The PDK used here is IHP SG13G2 with a modified .lib file: the timing, capacitance and power values were changed, while the .lef, .gds and wire RC files are unchanged. All results below are for the modified .lib, and differ from what the original PDK gives.

File: src/rtl/npc_lsu.sv
// npc_lsu -- multi-cycle load/store unit between ALU/decode and write-back.
//
// Accepts one memory op per in_valid/in_ready handshake and issues a
// word-aligned request with a byte mask on a valid/ready memory port. It
// waits for the one-cycle response pulse, then presents an aligned and
// extended load value with an exception code until write-back takes it.
//
// Optional feature macro: NPC_LSU_PERF_EN (performance counters). When the
// macro is undefined the perf_* outputs are tied to zero.
//
// Ports
//   clk, reset        clock; synchronous active-low reset
//   in_*              op from decode: valid/ready, store flag, funct3,
//                     effective address, store data, rd
//   mem_req_*         request: valid/ready, word address, write enable,
//                     lane-replicated write data, byte write mask
//   mem_resp_*        response pulse and read word
//   out_*             result to write-back: valid/ready, data, rd,
//                     register write enable, exception code
//                     (00 ok, 01 misaligned, 10 bus timeout, 11 illegal funct3)
//   perf_*            completed loads/stores, cycles spent in REQ+WAIT
module npc_lsu #(
    parameter int unsigned TIMEOUT_CYCLES = 255
) (
    input  logic        clk,
    input  logic        reset,
    input  logic        in_valid,
    output logic        in_ready,
    input  logic        in_store,
    input  logic [2:0]  in_funct3,
    input  logic [31:0] in_addr,
    input  logic [31:0] in_wdata,
    input  logic [4:0]  in_rd,
    output logic        mem_req_valid,
    input  logic        mem_req_ready,
    output logic [31:0] mem_req_addr,
    output logic        mem_req_wen,
    output logic [31:0] mem_req_wdata,
    output logic [3:0]  mem_req_wmask,
    input  logic        mem_resp_valid,
    input  logic [31:0] mem_resp_rdata,
    output logic        out_valid,
    input  logic        out_ready,
    output logic [31:0] out_rdata,
    output logic [4:0]  out_rd,
    output logic        out_reg_wen,
    output logic [1:0]  out_exc,
    output logic [31:0] perf_loads,
    output logic [31:0] perf_stores,
    output logic [31:0] perf_stalls
);

    typedef enum logic [1:0] {IDLE, REQ, WAIT, DONE} state_t;

    state_t      state, state_nxt;
    logic        op_store;
    logic [2:0]  op_funct3;
    logic [1:0]  op_lo;
    logic [31:0] tmo_cnt;
    logic        accept;
    logic        acc_legal;
    logic        acc_misaligned;
    logic        tmo_hit;

    function automatic logic [3:0] store_mask(input logic [1:0] size, input logic [1:0] lo);
        case (size)
            2'b00:   return 4'b0001 << lo;
            2'b01:   return 4'b0011 << lo;
            default: return 4'b1111;
        endcase
    endfunction

    function automatic logic [31:0] store_data(input logic [1:0] size, input logic [31:0] wdata);
        case (size)
            2'b00:   return {4{wdata[7:0]}};
            2'b01:   return {2{wdata[15:0]}};
            default: return wdata;
        endcase
    endfunction

    function automatic logic [31:0] load_extend(input logic [2:0] f3, input logic [1:0] lo,
                                                input logic [31:0] word);
        logic [31:0] sh;
        sh = word >> {lo, 3'b000};
        case (f3)
            3'b000:  return {{24{sh[7]}}, sh[7:0]};
            3'b001:  return {{16{sh[15]}}, sh[15:0]};
            3'b100:  return {24'd0, sh[7:0]};
            3'b101:  return {16'd0, sh[15:0]};
            default: return word;
        endcase
    endfunction

    assign in_ready      = (state == IDLE) && reset;
    assign mem_req_valid = (state == REQ);
    assign out_valid     = (state == DONE);
    assign accept        = in_valid && in_ready;

    always_comb begin
        acc_legal = 1'b0;
        if (in_store)
            acc_legal = (in_funct3 == 3'b000) || (in_funct3 == 3'b001) || (in_funct3 == 3'b010);
        else
            acc_legal = (in_funct3 == 3'b000) || (in_funct3 == 3'b001) || (in_funct3 == 3'b010) ||
                        (in_funct3 == 3'b100) || (in_funct3 == 3'b101);
    end

    // Halfword needs addr[0] clear, word needs addr[1:0] clear; bytes never fault.
    assign acc_misaligned = ((in_funct3[1:0] == 2'b01) && in_addr[0]) ||
                            ((in_funct3[1:0] == 2'b10) && (in_addr[1:0] != 2'b00));

    // Fires on the WAIT cycle that would bring the silent-cycle count to the limit.
    assign tmo_hit = (TIMEOUT_CYCLES != 0) && ((tmo_cnt + 32'd1) == TIMEOUT_CYCLES);

    always_comb begin
        state_nxt = state;
        case (state)
            IDLE: if (accept) state_nxt = (acc_legal && !acc_misaligned) ? REQ : DONE;
            REQ:  if (mem_req_ready) state_nxt = WAIT;
            WAIT: if (mem_resp_valid || tmo_hit) state_nxt = DONE;
            DONE: if (out_ready) state_nxt = IDLE;
            default: state_nxt = IDLE;
        endcase
    end

    always_ff @(posedge clk) begin
        if (!reset) state <= IDLE;
        else        state <= state_nxt;
    end

    always_ff @(posedge clk) begin
        if (!reset) begin
            op_store      <= 1'b0;
            op_funct3     <= 3'd0;
            op_lo         <= 2'd0;
            tmo_cnt       <= 32'd0;
            mem_req_addr  <= 32'd0;
            mem_req_wen   <= 1'b0;
            mem_req_wdata <= 32'd0;
            mem_req_wmask <= 4'd0;
            out_rdata     <= 32'd0;
            out_rd        <= 5'd0;
            out_reg_wen   <= 1'b0;
            out_exc       <= 2'd0;
        end else begin
            case (state)
                // accept: capture op, classify, build the request
                IDLE: if (accept) begin
                    op_store    <= in_store;
                    op_funct3   <= in_funct3;
                    op_lo       <= in_addr[1:0];
                    out_rd      <= in_rd;
                    out_rdata   <= 32'd0;
                    out_reg_wen <= 1'b0;
                    if (!acc_legal)
                        out_exc <= 2'b11;
                    else if (acc_misaligned)
                        out_exc <= 2'b01;
                    else begin
                        out_exc       <= 2'b00;
                        mem_req_addr  <= {in_addr[31:2], 2'b00};
                        mem_req_wen   <= in_store;
                        mem_req_wdata <= in_store ? store_data(in_funct3[1:0], in_wdata) : 32'd0;
                        mem_req_wmask <= in_store ? store_mask(in_funct3[1:0], in_addr[1:0]) : 4'd0;
                    end
                end
                // request handshake: start the response timeout window
                REQ: if (mem_req_ready) tmo_cnt <= 32'd0;
                // response or timeout: form the write-back result
                WAIT: begin
                    if (mem_resp_valid) begin
                        out_rdata   <= op_store ? 32'd0 : load_extend(op_funct3, op_lo, mem_resp_rdata);
                        out_reg_wen <= !op_store;
                    end else begin
                        tmo_cnt <= tmo_cnt + 32'd1;
                        if (tmo_hit) begin
                            out_exc   <= 2'b10;
                            out_rdata <= 32'd0;
                        end
                    end
                end
                default: ;
            endcase
        end
    end

`ifdef NPC_LSU_PERF_EN
    always_ff @(posedge clk) begin
        if (!reset) begin
            perf_loads  <= 32'd0;
            perf_stores <= 32'd0;
            perf_stalls <= 32'd0;
        end else begin
            if (out_valid && out_ready && (out_exc == 2'b00)) begin
                if (op_store) perf_stores <= perf_stores + 32'd1;
                else          perf_loads  <= perf_loads + 32'd1;
            end
            if ((state == REQ) || (state == WAIT))
                perf_stalls <= perf_stalls + 32'd1;
        end
    end
`else
    assign perf_loads  = 32'd0;
    assign perf_stores = 32'd0;
    assign perf_stalls = 32'd0;
`endif

endmodule

File: config.mk
export PLATFORM = ihp-sg13g2
export DESIGN_NAME = npc_lsu
export DESIGN_NICKNAME = d
export VERILOG_FILES = /design/src/rtl/npc_lsu.sv
export SDC_FILE = /design/constraint.sdc
export NUM_CORES = 1
export LEC_CHECK = 0
export BUFFER_PORTS_ARGS = -buffer_cell sg13g2_buf_2
export CORE_ASPECT_RATIO = 0.9
export CORE_MARGIN = 20
export CORE_UTILIZATION = 40
export CTS_BUF_LIST = sg13g2_buf_16
export CTS_CLUSTER_DIAMETER = 100
export CTS_CLUSTER_SIZE = 7
export DETAILED_ROUTE_END_ITERATION = 7
export LIB_FILES = /design/modified/sg13g2_stdcell_typ_1p20V_25C.lib
export PLACE_DENSITY = 0.73
export SYNTH_ARGS = -nofsm -noshare
export SYNTH_HDL_FRONTEND = slang
export SYNTH_SLANG_ARGS = --single-unit
File: constraint.sdc
create_clock -name clk -period 2.8 [get_ports clk]
set_input_delay 0 -clock clk [delete_from_list [all_inputs] [get_ports clk]]
set_output_delay 0 -clock clk [all_outputs]
set_load 0.03 [all_outputs]
File: ihp-sg13g2_excerpts/config.mk
# From ihp-sg13g2/config.mk (excerpt)
# A value set with ?= is a default, which the design's own settings replace.
export DONT_USE_CELLS += \
sg13g2_lgcp_1 \
sg13g2_sighold \
sg13g2_slgcp_1 \
sg13g2_dfrbp_2
export MIN_ROUTING_LAYER    ?= Metal2
export MAX_ROUTING_LAYER    ?= Metal5
File: ihp-sg13g2_excerpts/tech.lef
# From ihp-sg13g2/lef/sg13g2_tech.lef (excerpt)
LAYER Metal1
  TYPE ROUTING ;
  DIRECTION HORIZONTAL ;
  PITCH 0.42 ;
  WIDTH 0.16 ;
END Metal1
LAYER Metal2
  TYPE ROUTING ;
  DIRECTION VERTICAL ;
  PITCH 0.48 ;
  WIDTH 0.20 ;
END Metal2
LAYER Metal3
  TYPE ROUTING ;
  DIRECTION HORIZONTAL ;
  PITCH 0.42 ;
  WIDTH 0.20 ;
END Metal3
LAYER Metal4
  TYPE ROUTING ;
  DIRECTION VERTICAL ;
  PITCH 0.48 ;
  WIDTH 0.20 ;
END Metal4
LAYER Metal5
  TYPE ROUTING ;
  DIRECTION HORIZONTAL ;
  PITCH 0.42 ;
  WIDTH 0.20 ;
END Metal5
# From ihp-sg13g2/lef/sg13g2_stdcell.lef (excerpt)
SITE CoreSite
  CLASS CORE ;
  SIZE 0.48 BY 3.78 ;
END CoreSite
File: ihp-sg13g2_excerpts/setRC.tcl
# From ihp-sg13g2/setRC.tcl (excerpt)
# kohm/um and pF/um, for estimates until the routed wires are extracted.
set_layer_rc -layer Metal2 -resistance 2.53519E-03 -capacitance 1.69121E-04
set_layer_rc -layer Metal3 -resistance 1.54329E-03 -capacitance 1.82832E-04
set_layer_rc -layer Metal4 -resistance 6.31424E-04 -capacitance 1.66454E-04
set_layer_rc -layer Metal5 -resistance 6.84051E-04 -capacitance 8.57431E-05
set_wire_rc -signal -resistance 2.07259E-03 -capacitance 1.73072E-04
set_wire_rc -clock -resistance 2.48603E-03 -capacitance 1.44812E-04
File: ihp-sg13g2_excerpts/modified/cells.lib
/* modified .lib (not the original values) */
/* An excerpt, not the whole library; the values are the modified ones that the flow read. Cells:
   for some kinds of gate, the type with the most total area after synthesis of the first run. Some
   cells of the worst setup path after synthesis of the first run are included. Delay tables are
   given for some arcs of that path, cut to the rows and columns near its slews and loads. Further
   tables are examples, with their first few index points only. Everything else is left out. */
/* /design/modified/sg13g2_stdcell_typ_1p20V_25C.lib (modified) */
library (sg13g2_stdcell_typ_1p20V_25C) {
  delay_model : table_lookup;
  capacitive_load_unit (1,pf);
  leakage_power_unit : "1pW";
  time_unit : "1ns";
  voltage_unit : "1V";
  nom_voltage : 1.2;
  power_lut_template (POWER_7x7ds1) {
    variable_1 : input_transition_time;
    variable_2 : total_output_net_capacitance;
  }
  lu_table_template (TIMING_DELAY_7x7ds1) {
    variable_1 : input_net_transition;
    variable_2 : total_output_net_capacitance;
  }
  power_lut_template (passive_POWER_7x1ds1) {
    variable_1 : input_transition_time;
  }
  cell (sg13g2_a21oi_1) {
    area : 9.072;
    cell_leakage_power : 176.295;
    pin (Y) {
      direction : "output";
      function : "!((A1*A2)+B1)";
      internal_power () {
        related_pin : "B1";
        rise_power (POWER_7x7ds1) {
          index_1 ("0.0186, 0.0966");
          index_2 ("0.001, 0.0234, 0.039");
          values ( \
            "0.00138901, 0.00166615, 0.00164058", \
            "0.00135219, 0.00151201, 0.00154175" \
          );
        }
      }
    }
    pin (A1) {
      direction : "input";
      capacitance : 0.0030742;
      rise_capacitance : 0.00304564;
      fall_capacitance : 0.00310276;
    }
    pin (A2) {
      direction : "input";
      capacitance : 0.00311048;
      rise_capacitance : 0.00315774;
      fall_capacitance : 0.00306322;
    }
    pin (B1) {
      direction : "input";
      capacitance : 0.00293586;
      rise_capacitance : 0.00300778;
      fall_capacitance : 0.00286395;
    }
  }
  cell (sg13g2_a21oi_2) {
    area : 14.5152;
    pin (Y) {
      direction : "output";
      function : "!((A1*A2)+B1)";
      timing () {
        related_pin : "A1";
        timing_sense : negative_unate;
        timing_type : combinational;
        cell_rise (TIMING_DELAY_7x7ds1) {
          index_1 ("0.0186, 0.0966");
          index_2 ("0.001, 0.0468");
          values ( \
            "0.0589111, 0.246358", \
            "0.0928711, 0.291032" \
          );
        }
      }
    }
    pin (A1) {
      direction : "input";
      capacitance : 0.0059293;
      rise_capacitance : 0.00587327;
      fall_capacitance : 0.00598532;
    }
    pin (A2) {
      direction : "input";
      capacitance : 0.00620189;
      rise_capacitance : 0.00629479;
      fall_capacitance : 0.00610898;
    }
    pin (B1) {
      direction : "input";
      capacitance : 0.00575291;
      rise_capacitance : 0.00589728;
      fall_capacitance : 0.00560853;
    }
  }
  cell (sg13g2_and2_1) {
    area : 9.072;
    cell_leakage_power : 194.03;
    pin (X) {
      direction : "output";
      function : "(A*B)";
    }
    pin (A) {
      direction : "input";
      capacitance : 0.00203405;
      rise_capacitance : 0.0020355;
      fall_capacitance : 0.00203259;
    }
    pin (B) {
      direction : "input";
      capacitance : 0.0020289;
      rise_capacitance : 0.0020716;
      fall_capacitance : 0.00198619;
    }
  }
  cell (sg13g2_and2_2) {
    area : 10.8864;
    pin (X) {
      direction : "output";
      function : "(A*B)";
      timing () {
        related_pin : "B";
        timing_sense : positive_unate;
        timing_type : combinational;
        cell_rise (TIMING_DELAY_7x7ds1) {
          index_1 ("0.0186, 0.0966, 0.174");
          index_2 ("0.001, 0.0468");
          values ( \
            "0.10193, 0.193777", \
            "0.141583, 0.234263", \
            "0.170637, 0.265388" \
          );
        }
      }
    }
    pin (A) {
      direction : "input";
      capacitance : 0.00203091;
      rise_capacitance : 0.00203411;
      fall_capacitance : 0.0020277;
    }
    pin (B) {
      direction : "input";
      capacitance : 0.00204258;
      rise_capacitance : 0.00208913;
      fall_capacitance : 0.00199602;
    }
  }
  cell (sg13g2_buf_1) {
    area : 7.2576;
    cell_leakage_power : 109.214;
    pin (X) {
      direction : "output";
      function : "A";
      internal_power () {
        related_pin : "A";
        rise_power (POWER_7x7ds1) {
          index_1 ("0.0186, 0.0966");
          index_2 ("0.001, 0.0234");
          values ( \
            "0.00337151, 0.00361341", \
            "0.0032114, 0.00340967" \
          );
        }
      }
    }
    pin (A) {
      direction : "input";
      capacitance : 0.00176544;
      rise_capacitance : 0.00178833;
      fall_capacitance : 0.00174256;
    }
  }
  cell (sg13g2_buf_4) {
    area : 14.5152;
    pin (X) {
      direction : "output";
      function : "A";
      timing () {
        related_pin : "A";
        timing_sense : positive_unate;
        timing_type : combinational;
        cell_fall (TIMING_DELAY_7x7ds1) {
          index_1 ("0.0186, 0.0966");
          index_2 ("0.001, 0.0936");
          values ( \
            "0.0649424, 0.131712", \
            "0.103839, 0.171657" \
          );
        }
      }
    }
    pin (A) {
      direction : "input";
      capacitance : 0.00288768;
      rise_capacitance : 0.00301018;
      fall_capacitance : 0.00276519;
    }
  }
  cell (sg13g2_dfrbpq_1) {
    area : 48.9888;
    cell_leakage_power : 1036.35;
    pin (Q) {
      direction : "output";
      function : "IQ";
      timing () {
        related_pin : "CLK";
        timing_sense : non_unate;
        timing_type : rising_edge;
        cell_rise (TIMING_DELAY_7x7ds1) {
          index_1 ("0.0186, 0.0966, 0.174");
          index_2 ("0.001, 0.0234, 0.039");
          values ( \
            "0.246973, 0.350058, 0.418498", \
            "0.306335, 0.410329, 0.478952", \
            "0.346892, 0.450695, 0.5193" \
          );
        }
      }
    }
    pin (CLK) {
      direction : "input";
      capacitance : 0.00204956;
      rise_capacitance : 0.00219732;
      fall_capacitance : 0.00187718;
      internal_power () {
        rise_power (passive_POWER_7x1ds1) {
          index_1 ("0.0186, 0.0966");
          values ( \
            "0.00762229, 0.00735574" \
          );
        }
      }
    }
    pin (D) {
      direction : "input";
      capacitance : 0.00105052;
      rise_capacitance : 0.00104305;
      fall_capacitance : 0.00105799;
    }
    pin (RESET_B) {
      direction : "input";
      capacitance : 0.00376413;
      rise_capacitance : 0.00377148;
      fall_capacitance : 0.003758;
    }
    ff (IQ,IQN) {
      clear : "RESET_B'";
      clocked_on : "CLK";
      next_state : "D";
    }
  }
  cell (sg13g2_inv_1) {
    area : 5.4432;
    cell_leakage_power : 132.937;
    pin (Y) {
      direction : "output";
      function : "!(A)";
      timing () {
        related_pin : "A";
        timing_sense : negative_unate;
        timing_type : combinational;
        cell_rise (TIMING_DELAY_7x7ds1) {
          index_1 ("0.0186, 0.0966, 0.174");
          index_2 ("0.001, 0.0234, 0.039");
          values ( \
            "0.0213873, 0.0882928, 0.133262", \
            "0.0414267, 0.132474, 0.179236", \
            "0.0514377, 0.167471, 0.219686" \
          );
        }
      }
    }
    pin (A) {
      direction : "input";
      capacitance : 0.00206456;
      rise_capacitance : 0.00210182;
      fall_capacitance : 0.00202731;
    }
  }
  cell (sg13g2_mux2_1) {
    area : 18.144;
    cell_leakage_power : 468.044;
    pin (X) {
      direction : "output";
      function : "(!S*A0)+(S*A1)";
      timing () {
        related_pin : "A0";
        timing_sense : positive_unate;
        timing_type : combinational;
        cell_rise (TIMING_DELAY_7x7ds1) {
          index_1 ("0.0186, 0.0966");
          index_2 ("0.001, 0.0234, 0.039");
          values ( \
            "0.0785401, 0.148746, 0.192875", \
            "0.113845, 0.184382, 0.228606" \
          );
        }
      }
    }
    pin (A0) {
      direction : "input";
      capacitance : 0.00236347;
      rise_capacitance : 0.00239956;
      fall_capacitance : 0.00232737;
    }
    pin (A1) {
      direction : "input";
      capacitance : 0.00245192;
      rise_capacitance : 0.00248787;
      fall_capacitance : 0.00241597;
    }
    pin (S) {
      direction : "input";
      capacitance : 0.00429276;
      rise_capacitance : 0.0043321;
      fall_capacitance : 0.00425343;
    }
  }
  cell (sg13g2_nand2_1) {
    area : 7.2576;
    cell_leakage_power : 171.428;
    pin (Y) {
      direction : "output";
      function : "!(A*B)";
    }
    pin (A) {
      direction : "input";
      capacitance : 0.0023376;
      rise_capacitance : 0.00237139;
      fall_capacitance : 0.00230382;
    }
    pin (B) {
      direction : "input";
      capacitance : 0.00241228;
      rise_capacitance : 0.00250778;
      fall_capacitance : 0.00231676;
    }
  }
  cell (sg13g2_nand4_1) {
    area : 10.8864;
    pin (Y) {
      direction : "output";
      function : "!(A*B*C*D)";
      timing () {
        related_pin : "C";
        timing_sense : negative_unate;
        timing_type : combinational;
        cell_fall (TIMING_DELAY_7x7ds1) {
          index_1 ("0.0966, 0.174, 0.3294");
          index_2 ("0.001, 0.0234");
          values ( \
            "0.10484, 0.287102", \
            "0.122763, 0.31317", \
            "0.149237, 0.359991" \
          );
        }
      }
    }
    pin (A) {
      direction : "input";
      capacitance : 0.00232553;
      rise_capacitance : 0.002351;
      fall_capacitance : 0.00230006;
    }
    pin (B) {
      direction : "input";
      capacitance : 0.00243838;
      rise_capacitance : 0.00251665;
      fall_capacitance : 0.00236009;
    }
    pin (C) {
      direction : "input";
      capacitance : 0.00245355;
      rise_capacitance : 0.00254212;
      fall_capacitance : 0.00236497;
    }
    pin (D) {
      direction : "input";
      capacitance : 0.00242947;
      rise_capacitance : 0.00252823;
      fall_capacitance : 0.00233071;
    }
  }
  cell (sg13g2_nor2_1) {
    area : 7.2576;
    cell_leakage_power : 103.654;
    pin (Y) {
      direction : "output";
      function : "!(A+B)";
      timing () {
        related_pin : "A";
        timing_sense : negative_unate;
        timing_type : combinational;
        cell_rise (TIMING_DELAY_7x7ds1) {
          index_1 ("0.0186, 0.0966");
          index_2 ("0.001, 0.0234");
          values ( \
            "0.0419479, 0.172917", \
            "0.0656106, 0.20404" \
          );
        }
      }
    }
    pin (A) {
      direction : "input";
      capacitance : 0.00215888;
      rise_capacitance : 0.00213865;
      fall_capacitance : 0.00217912;
    }
    pin (B) {
      direction : "input";
      capacitance : 0.00207253;
      rise_capacitance : 0.00212487;
      fall_capacitance : 0.00202019;
    }
  }
  cell (sg13g2_o21ai_1) {
    area : 9.072;
    cell_leakage_power : 144.37;
    pin (Y) {
      direction : "output";
      function : "!((A1+A2)*B1)";
      timing () {
        related_pin : "A1";
        timing_sense : negative_unate;
        timing_type : combinational;
        cell_rise (TIMING_DELAY_7x7ds1) {
          index_1 ("0.0186, 0.0966, 0.174, 0.3294");
          index_2 ("0.001, 0.0234");
          values ( \
            "0.123657, 0.41371", \
            "0.176394, 0.473659", \
            "0.210685, 0.524965", \
            "0.259333, 0.618864" \
          );
        }
      }
    }
    pin (A1) {
      direction : "input";
      capacitance : 0.00229265;
      rise_capacitance : 0.00235564;
      fall_capacitance : 0.00222967;
    }
    pin (A2) {
      direction : "input";
      capacitance : 0.00227161;
      rise_capacitance : 0.00239873;
      fall_capacitance : 0.00214449;
    }
    pin (B1) {
      direction : "input";
      capacitance : 0.00218255;
      rise_capacitance : 0.00224374;
      fall_capacitance : 0.00212136;
    }
  }
  cell (sg13g2_or2_1) {
    area : 9.072;
    cell_leakage_power : 127.533;
    pin (X) {
      direction : "output";
      function : "(A+B)";
      timing () {
        related_pin : "A";
        timing_sense : positive_unate;
        timing_type : combinational;
        cell_rise (TIMING_DELAY_7x7ds1) {
          index_1 ("0.0186, 0.0966, 0.174");
          index_2 ("0.001, 0.0234");
          values ( \
            "0.0963871, 0.209203", \
            "0.159937, 0.273648", \
            "0.20092, 0.316117" \
          );
        }
      }
    }
    pin (A) {
      direction : "input";
      capacitance : 0.00182687;
      rise_capacitance : 0.00181988;
      fall_capacitance : 0.00183386;
    }
    pin (B) {
      direction : "input";
      capacitance : 0.00169987;
      rise_capacitance : 0.00173823;
      fall_capacitance : 0.0016615;
    }
  }
  cell (sg13g2_tiehi) {
    area : 7.2576;
    cell_leakage_power : 110.906;
    pin (L_HI) {
      direction : "output";
      function : "1";
    }
  }
}
# results with the modified .lib
== Yosys cells after proc, flatten, opt, wreduce, memory -nomap -nowiden ==
Index checks and enable logic that the tools add are counted.

* Logic and storage cells: 95
* Bits of input ports: 111
* Flip-flop bits (word level): 147

* Bitwise gates (word level): 1
* Shift-type cells: 3
* Multiplexer cells: 29
* Reductions and logical operators: 27
* Add/subtract/negate cells: 1
* Eq/ne operators: 21

{| class="wikitable"
|+ Operators with widths
! kind !! number
|-
| 32-bit 2-to-1 mux || 7
|-
| 32-bit case mux with 2 select lines || 3
|-
| 32-bit case mux with 4 select lines || 1
|-
| 32-bit by 1-bit adder with 32-bit output, second input constant || 1
|-
| 32-bit by 8-bit equality test with 1-bit output, second input constant || 1
|-
| 32-bit by 5-bit >> shifter with 16-bit output || 1
|-
| 2-bit 2-to-1 mux || 9
|-
| 3-bit equality test, second input constant || 4
|-
| 4-bit AND reduction || 3
|-
| 2-bit inequality test, second input constant || 5
|-
| 3-bit AND reduction || 3
|-
| 2-bit case mux with 4 select lines || 1
|-
| 4-bit case mux with 2 select lines || 1
|-
| 2-bit equality test, second input constant || 3
|-
| 3-bit by 1-bit equality test with 1-bit output, second input constant || 2
|-
| 3-bit zero test || 2
|-
| 1-bit logical OR || 6
|-
| 2-bit nonzero test || 3
|-
| 1-bit logical AND || 5
|-
| 2-bit by 1-bit equality test with 1-bit output, second input constant || 2
|-
| 2-bit zero test || 2
|-
| 1-bit 2-to-1 mux || 4
|-
| 4-bit 2-to-1 mux || 1
|-
| 2-bit by 1-bit inequality test with 1-bit output, second input constant || 2
|-
| other kinds (9) || 10
|}

== Longest topological paths before layout ==
Gate-level depths: netlist of the first run.

* Depth after elaboration: 10
* Depth in mapped cells: 12
* Depth with buffers taken out: 7

== Least setup slack after synthesis of the first run ==
OpenSTA, ideal clock, no wires.

* Path kind: register to register
* From: register tmo_cnt[14]
* To: register out_rdata[0]
* Clock period less this slack: 2022 ps
* Stages on the path, launching flop included: 13
* Setup slack: 778 ps
* Data arrival time: 1806 ps
* Required time: 2584 ps
* Cell sequence: dfrbpq_1 > buf_16 > and4_1 > buf_8 > and2_2 > buf_8 > nand4_1 > o21ai_1 > nand4_1 > buf_4 > a21oi_2 > buf_8 > a21oi_2

* Longest elaborated chain between the ends: 4

{| class="wikitable"
|+ RTL lines
! element !! line !! text
|-
| from (decl) || 59 || <nowiki>logic [31:0] tmo_cnt;</nowiki>
|-
| from (signal assigned) || 175 || <nowiki>tmo_cnt <= tmo_cnt + 32'd1;</nowiki>
|-
| 32-bit by 1-bit adder with 32-bit output || 113 || <nowiki>assign tmo_hit = (TIMEOUT_CYCLES != 0) && ((tmo_cnt + 32'd1) == TIMEOUT_CYCLES);</nowiki>
|-
| 32-bit by 8-bit equality test with 1-bit output || 113 ||
|-
| 3-bit inequality test (no line) || n/a ||
|-
| 3-bit AND reduction (no line) || n/a ||
|-
| to (signal assigned) || 172 || <nowiki>out_rdata <= op_store ? 32'd0 : load_extend(op_funct3, op_lo, mem_resp_rdata);</nowiki>
|-
| to (decl) || 44 || <nowiki>output logic [31:0] out_rdata,</nowiki>
|}

No other way between the ends.
A chain may end at the register's enable or synchronous reset.

== Final worst setup path of the first run ==
* From: register tmo_cnt[14]
* To: register out_rdata[22]

The elaborated chain is that of the path after synthesis.

== Cells and area after synthesis of the first run, for the excerpt's cell types ==
{| class="wikitable"
|+ Cells by type
! cell type !! number !! area of all instances (sq um)
|-
| dfrbpq_1 || 147 || 7201.4
|-
| buf_1 || 181 || 1313.6
|-
| a21oi_1 || 137 || 1242.9
|-
| nand2_1 || 155 || 1124.9
|-
| o21ai_1 || 108 || 979.8
|-
| a21oi_2 || 31 || 450.0
|-
| nor2_1 || 51 || 370.1
|-
| mux2_1 || 19 || 344.7
|-
| inv_1 || 40 || 217.7
|-
| and2_1 || 18 || 163.3
|-
| nand4_1 || 15 || 163.3
|-
| buf_4 || 6 || 87.1
|-
| or2_1 || 9 || 81.6
|-
| and2_2 || 1 || 10.9
|-
| tiehi || 1 || 7.3
|-
| types not in the excerpt (21) || 221 || 2530.7
|-
| all cells || 1140 || 16289.3
|}

== Slew, load and delay along the worst setup path after synthesis of the first run ==
OpenSTA, ideal clock, no wires.

* Path kind: register to register
* Clock arrival at the launching flip-flop: 0.0000 ns

{| class="wikitable"
|+ Arc by arc
! cell type !! timing arc !! transitions !! input slew (ns) !! fanout !! load capacitance (pF) !! cell delay (ns)
|-
| dfrbpq_1 || CLK -> Q || rise -> rise || 0.0000 || 1 || 0.0135 || 0.2903
|-
| buf_16 || A -> X || rise -> rise || 0.1030 || 7 || 0.0163 || 0.1027
|-
| and4_1 || C -> X || rise -> rise || 0.0230 || 1 || 0.0068 || 0.1874
|-
| buf_8 || A -> X || rise -> rise || 0.0629 || 6 || 0.0154 || 0.0864
|-
| and2_2 || B -> X || rise -> rise || 0.0243 || 1 || 0.0068 || 0.1165
|-
| buf_8 || A -> X || rise -> rise || 0.0396 || 5 || 0.0131 || 0.0736
|-
| nand4_1 || D -> Y || rise -> fall || 0.0220 || 3 || 0.0070 || 0.1322
|-
| o21ai_1 || A1 -> Y || fall -> rise || 0.1185 || 1 || 0.0025 || 0.2069
|-
| nand4_1 || C -> Y || rise -> fall || 0.1308 || 1 || 0.0028 || 0.1274
|-
| buf_4 || A -> X || fall -> fall || 0.0816 || 5 || 0.0172 || 0.1082
|-
| a21oi_2 || A1 -> Y || fall -> rise || 0.0314 || 4 || 0.0235 || 0.1576
|-
| buf_8 || A -> X || rise -> rise || 0.1886 || 10 || 0.0587 || 0.1511
|-
| a21oi_2 || A1 -> Y || rise -> fall || 0.0509 || 1 || 0.0011 || 0.0658
|}

* Data arrival time: 1.8060 ns
* Required time: 2.5836 ns
* Setup slack: 0.7776 ns

# results with the modified .lib
==> results of run 1 <==
==> layer usage <==
layer | vias to the layer above | track usage (%)
Metal5 | - | 0.0585
Metal2 | 3980 | 23.6
Metal1 | 4597 | -
Metal3 | 215 | 15.3
Metal4 | 8 | 0.148
==> power by group through the flow <==
stage	combinational, uW	clock [uW]	sequential (uW)
floorplan	335	0	2060
global placement	483	0	2040
detailed placement	491	0	2040
CTS	521	2280	2030
global route	596	2380	2030
finish	540	2270	2030
==> worst reg2reg max path, stage delays in order, from the launching register on <==
cell and delay, ns:
dfrbpq_1 0.35, and4_1 0.32, and2_2 0.20, nand4_1 0.18, o21ai_1 0.27, nand4_1 0.22, a21oi_2 0.23, buf_1 0.24
buf_1 0.19, a21oi_2 0.11
==> sequential cells by signal, indices dropped and copies added, names as in the netlist <==
register,flops
mem_req_addr,30
mem_req_wdata,32
mem_req_wen,1
mem_req_wmask,4
op_funct3,3
op_lo,2
op_store,1
out_exc,2
out_rd,5
out_rdata,32
out_reg_wen,1
state,2
tmo_cnt,32
==> cells by family after synthesis <==
family | Yosys count | synth area share, %
muxes | 20 | 2.35
AOI/OAI and AO/OA | 336 | 21.1
other | 2 | 0.0891
DFF | 147 | 44.2
and+or+nand+nor | 382 | 20.1
buffers and inverters | 253 | 12.2
==> through the flow <==
stage	util, %	power (uW)	worst slack [ns]	cell area, sq um	cells
floorplan	-	2400	0.778	18100	1383
global placement	48.6	2520	0.298	19100	1500
detailed placement	48.6	2530	0.265	19100	1500
CTS	56.3	4830	0.263	22100	1608
global route	56.3	5010	0.0559	22100	1608
finish	56.3	4830	0.284	22100	1608
==> worst paths after layout <==
kind                                           to              start  depth (start not counted)  slack [ns]
worst max-delay path                out_rdata[22]        tmo_cnt[14]                          9        0.28
worst min register to register  mem_req_wdata[17]  mem_req_wdata[17]                          2        0.43
worst max register to register      out_rdata[22]        tmo_cnt[14]                          9        0.28
worst min-delay path                     op_lo[0]         in_addr[0]                          3        0.03
==> area by class of cell <==
| type | count | area (sq um) | area share [%] |
|---|---|---|---|
| Sequential cell | 147 | 7200 | 32.6 |
| Multi-Input combinational cell | 738 | 7080 | 32.0 |
| Timing Repair Buffer | 375 | 3540 | 16.0 |
| Clock buffer | 49 | 2220 | 10.0 |
| Tie cell | 245 | 1780 | 8.04 |
| Inverter | 41 | 225 | 1.02 |
| Clock inverter | 13 | 70.8 | 0.320 |
==> Yosys cell counts, drive strengths merged (5+ instances only) <==
cell type and count:
or2 9, nor3 27, nand2 155, nand4 15, o21ai 108, a21oi 168, a22oi 11, buf 212
nor4 8, a221oi 10, mux2 19, nand3b 19, nand3 60, and2 19, nor2 51, inv 41
dfrbpq 147, and3 5, nor2b 7, a21o 39
==> metrics.cfg, run 1 <==
[timing]
fmax_mhz = 397
min_period_ns = 2.52
fin_crit_sh_pct = 89.9
drv_fanout = 1
finalClockSkew_ns = 0.0116
setup_tns_ns = 0
rsz0062_at_grt = false
setup_viol = 0
slew_viol_final = 0
worst_pin_slew_ns = 0.425
hold_ws_ns = 0.0326
hold_violations = 0
slew_headroom_pct = 83.0

[cts]
cts_resized = 0
tritoncts = built
insertion_delay_ns = 0.28
cts_hold_buf = 46
cts_setup_buffers = 0
clkTransAtPathRegs_ns = 0.02
cts_buffers = 49
h-tree-depth = 5
clockRootBuffer = buf_16
cts.sinks = 147
clk_path_buf_depth = 3

[layout]
diodes = 0
final.fill_count = 2156
syn_to_final_growth_pct = 35.8
layout_common_cells = buf_2 (222), nand2_1 (155), dfrbpq_1 (147), tiehi (147), a21oi_1 (137)
drive_gt1_share_pct = 19.1
layout_commonest_cell = buf_2
finalNetCount = 1708

[setup_path]
crit_slowest_cell = dfrbpq_1
critPathLaunchType = register
crit_path_max_incr_delay_ns = 0.35
critPathKind = reg -> reg
critPathArrivalTime_ns = 2.58
cp_max_fo = 7
crit_family = simple AND/OR/NAND/NOR gates
worst-path-buf-inv = 2
cp-end-kind = register
crit_chain = and4_1 > and2_2 > nand4_1 > o21ai_1 > nand4_1 > a21oi_2 > buf_1 > buf_1 > a21oi_2
cp.required_ns = 2.86

[routing]
route.detailed.drc = 0
wl_metal3_um = 19100
drt_first_iter_violations = 487
first_pass_iters = 5
wl_metal4_um = 1200
routed_wl_um = 43200
ant_nets = 0
wl_metal2_um = 22800
vias_per_cell = 5.47
vias = 8800
wl_per_cell_um = 26.9
maxUsedRoutingLayer = Metal5

[yosys]
synthFlopType = dfrbpq_1
syn-mean-instance-area_sq_um = 14.3
synth_area_leaders = dfrbpq_1 (44%), buf_1 (8.1%), a21oi_1 (7.6%), nand2_1 (6.9%), o21ai_1 (6.0%)
synth_seq_cells = 147
netlist-cell-type-count = 36
netlist.area_leader.share_pct = 44.2
ys_warn_count = 1
syn_area_sq_um = 16300
yosysTopAreaCell = dfrbpq_1
synthCells = 1140
seq_area_frac_synth_pct = 44.2

[pwr]
ir_drop_mv = 6.13
p_sw_uw = 1190
power_frac_seq_pct = 41.9
leakage_uw = 2.17
power.density_nw_per_um2 = 219
p_comb_share_pct = 11.2
clockPowerShare_pct = 46.9
swShare_pct = 24.6
intPower_uw = 3640

[die]
pin_count = 319
fp.dieH_um = 231
rows = 49
die_x_um = 253
core-area_sq_um = 39300
tap_cells = 0
dieArea_sq_um = 58500
initial_core_util_pct = 41.5

[worst_hold_path]
hp-class = in -> reg

[outcome]
status = finished, violations left
violations = max-fanout violations

[global_routing]
antenna_found_initial = 0
grt_pass1_wl_um = 65400
grt_max_degree = 17
grt_usage_pct = 9.56
grt_pass1_vias = 9085
grt-ovfl-total = 0

[placement]
gp_congestion = 0.615
port_buffers = 220
dp_hpwl_um = 33300

[flow_run]
cap_violations = 0

Note: power is estimated with default switching activity, not from simulation.
==> inputs of run 2 (changes only) <==
Settings changed: CORE_UTILIZATION 40 to 45, PLACE_DENSITY 0.73 to 0.8.
# results with the modified .lib
==> run 2 against run 1 <==
The flow still finishes with violations (max-fanout violations). Critical path depth is the same. Register-to-register slack better by 0.04 ns. Count of clock-buffer cells in the layout is the same. Sequential share of layout area barely moved. Global-route usage up 0.82 points. Maximum frequency rose by 1.6%. Total power down 0.48%. Largest power group unchanged. Final cell count barely moved. Sequential cell count unchanged. Largest cell class unchanged. Die area fell by 9.3%. Critical path type unchanged. Cell area about the same.
==> metrics.cfg, run 2 (synthesized netlist as in run 1, its figures left out) <==
[worst_hold_path]
hold_end = mem_req_wdata[4]
hold_depth = 3  ; unchanged
min_from = in_wdata[4]
hp-class = in -> reg

[setup_path]
crit_slowest_cell = dfrbpq_1
crit_family = simple AND/OR/NAND/NOR gates
critPathKind = reg -> reg
cp.required_ns = 2.85  ; about the same
regToRegSetupSlack_ns = 0.32  ; +0.04 ns
critPathArrivalTime_ns = 2.53  ; -0.05 ns
crit_path_max_incr_delay_ns = 0.36  ; about the same
critPathLaunchType = register
r2r_start = tmo_cnt[14]
regToRegEndpoint = out_rdata[2]
cp-end-kind = register
crit_chain = and4_1 > and2_2 > nand4_1 > o21ai_1 > nand4_1 > a21oi_2 > buf_2 > buf_1 > a21oi_2
worst-path-buf-inv = 2  ; unchanged
cp_max_fo = 7  ; unchanged
reg2regPathDepth = 9  ; unchanged

[placement]
dp_hpwl_um = 32900  ; -1.2%
port_buffers = 220  ; unchanged
gp_congestion = 0.630  ; +2.4%

[outcome]
status = finished, violations left
violations = max-fanout violations

[global_routing]
grt_max_degree = 17  ; unchanged
grt_pass1_vias = 8947  ; -1.5%
grt-ovfl-total = 0  ; unchanged
grt_usage_pct = 10.4  ; +0.82 points
antenna_found_initial = 0  ; unchanged
grt_pass1_wl_um = 63900  ; -2.3%

[cts]
h-tree-depth = 5  ; unchanged
cts_buffers = 49  ; unchanged
clkTransAtPathRegs_ns = 0.02  ; about the same
cts.sinks = 147  ; unchanged
cts_resized = 0  ; unchanged
insertion_delay_ns = 0.28  ; about the same
clockRootBuffer = buf_16
tritoncts = built
clk_path_buf_depth = 3  ; unchanged

[flow_run]
cap_violations = 0  ; unchanged

[pwr]
clockPowerShare_pct = 46.6  ; -0.3 points
power_frac_seq_pct = 42.1  ; +0.2 points
p_sw_uw = 1170  ; -2.0%
leakage_uw = 1.76  ; -19%
power.density_nw_per_um2 = 218  ; -0.45%
swShare_pct = 24.2  ; -0.38 points
p_comb_share_pct = 11.3  ; about the same
intPower_uw = 3640  ; about the same
ir_drop_mv = 5.18  ; -15%

[timing]
fmax_mhz = 404  ; +1.6%
fin_crit_sh_pct = 88.4  ; -1.4 points
finalClockSkew_ns = 0.00512  ; -0.00647 ns
setup_tns_ns = 0  ; unchanged
slew_viol_final = 0  ; unchanged
drv_fanout = 1  ; unchanged
hold_violations = 0  ; unchanged
setup_viol = 0  ; unchanged
slew_headroom_pct = 80.9  ; -2.1 points
worst_pin_slew_ns = 0.478  ; +0.0526 ns
min_period_ns = 2.48  ; -0.0406 ns
rsz0062_at_grt = false

[routing]
vias = 9021  ; +2.5%
wl_per_cell_um = 26.9  ; about the same
route.detailed.drc = 0  ; unchanged
first_pass_iters = 4  ; -1
routed_wl_um = 43300  ; +0.12%
ant_nets = 0  ; unchanged
vias_per_cell = 5.61  ; +2.4%
drt_first_iter_violations = 621  ; +28%

[layout]
top_regs = mem_req_wdata: 32 flops, out_rdata: 32 flops, tmo_cnt: 32 flops
drive_gt1_share_pct = 19.2  ; +0.11 points
finalNetCount = 1709  ; +0.059%
final_core_utilization_pct = 62.2  ; +5.9 points
layout_commonest_cell = buf_2
diodes = 0  ; unchanged
syn_to_final_growth_pct = 35.8  ; about the same
layout_common_cells = buf_2 (224), nand2_1 (155), dfrbpq_1 (147), tiehi (147), a21oi_1 (137)

[die]
dieArea_sq_um = 53000  ; -9.3%
fp.dieH_um = 220  ; -4.7%
pin_count = 319  ; unchanged
tap_cells = 0  ; unchanged
initial_core_util_pct = 45.8  ; +4.4 points
core-area_sq_um = 35600  ; -9.5%
rows = 47  ; -4.1%
die_x_um = 241  ; -4.8%

[run 2: power by group through the flow]
| stage | registers, uW | logic [uW] | clock network [uW] |
|---|---|---|---|
| 2_1_floorplan | 2060 | 335 | 0 |
| 3_3_place_gp | 2040 | 476 | 0 |
| 3_5_place_dp | 2040 | 488 | 0 |
| 4_1_cts | 2030 | 518 | 2250 |
| 5_1_grt | 2030 | 596 | 2350 |
| 6_report | 2030 | 544 | 2240 |
[run 2: repair_timing]
item                                    in CTS  in global routing
setup buffers                                0                  4
endpoints found under the hold margin       44                  0
hold buffers                                44                  0
endpoints found under the setup margin       0                  2
[run 2: how the worst max path moves through the flow]
stage | from | slack (ns) | endpoint | depth (start not counted)
after floorplan | tmo_cnt[14] | 0.78 | out_rdata[0] | 12
after global placement | tmo_cnt[14] | 0.38 | out_rdata[18] | 9
after detailed placement | tmo_cnt[14] | 0.28 | out_rdata[22] | 9
after CTS | tmo_cnt[14] | 0.26 | out_rdata[22] | 9
after global routing | tmo_cnt[14] | 0.11 | out_rdata[1] | 9
final | tmo_cnt[14] | 0.32 | out_rdata[2] | 9
[run 2: final cells by class]
| class | count | area (sq um) |
|---|---|---|
| Fill cell | 1802 | 13400 |
| Timing Repair Buffer | 376 | 3530 |
| Clock inverter | 13 | 70.8 |
| Inverter | 41 | 225 |
| Clock buffer | 49 | 2220 |
| Sequential cell | 147 | 7200 |
| Multi-Input combinational cell | 738 | 7080 |
| Tie cell | 245 | 1780 |
[run 2: through the flow]
step	area (sq um)	hold slack, ns	total power, uW	setup slack, ns	cells
floorplan	18100	0.148	2400	0.778	1383
global placement	19100	0.216	2510	0.378	1499
detailed placement	19100	0.219	2530	0.282	1499
CTS	22100	0.00470	4800	0.259	1605
global route	22100	0.0215	4970	0.114	1609
finish	22100	0.0268	4810	0.325	1609
[run 2: layer usage]
metal	vias to the layer above	track usage (%)	wire, um
Metal1	4582	-	-
Metal2	4142	25.8	22300
Metal3	295	16.5	19200
Metal4	2	0.324	1730
Metal5	-	0	21
[run 2: tightest hold or removal path, cell delays in order]
cell	delay [ns]
buf_2	0.09
nand3_1	0.06
a21oi_1	0.08
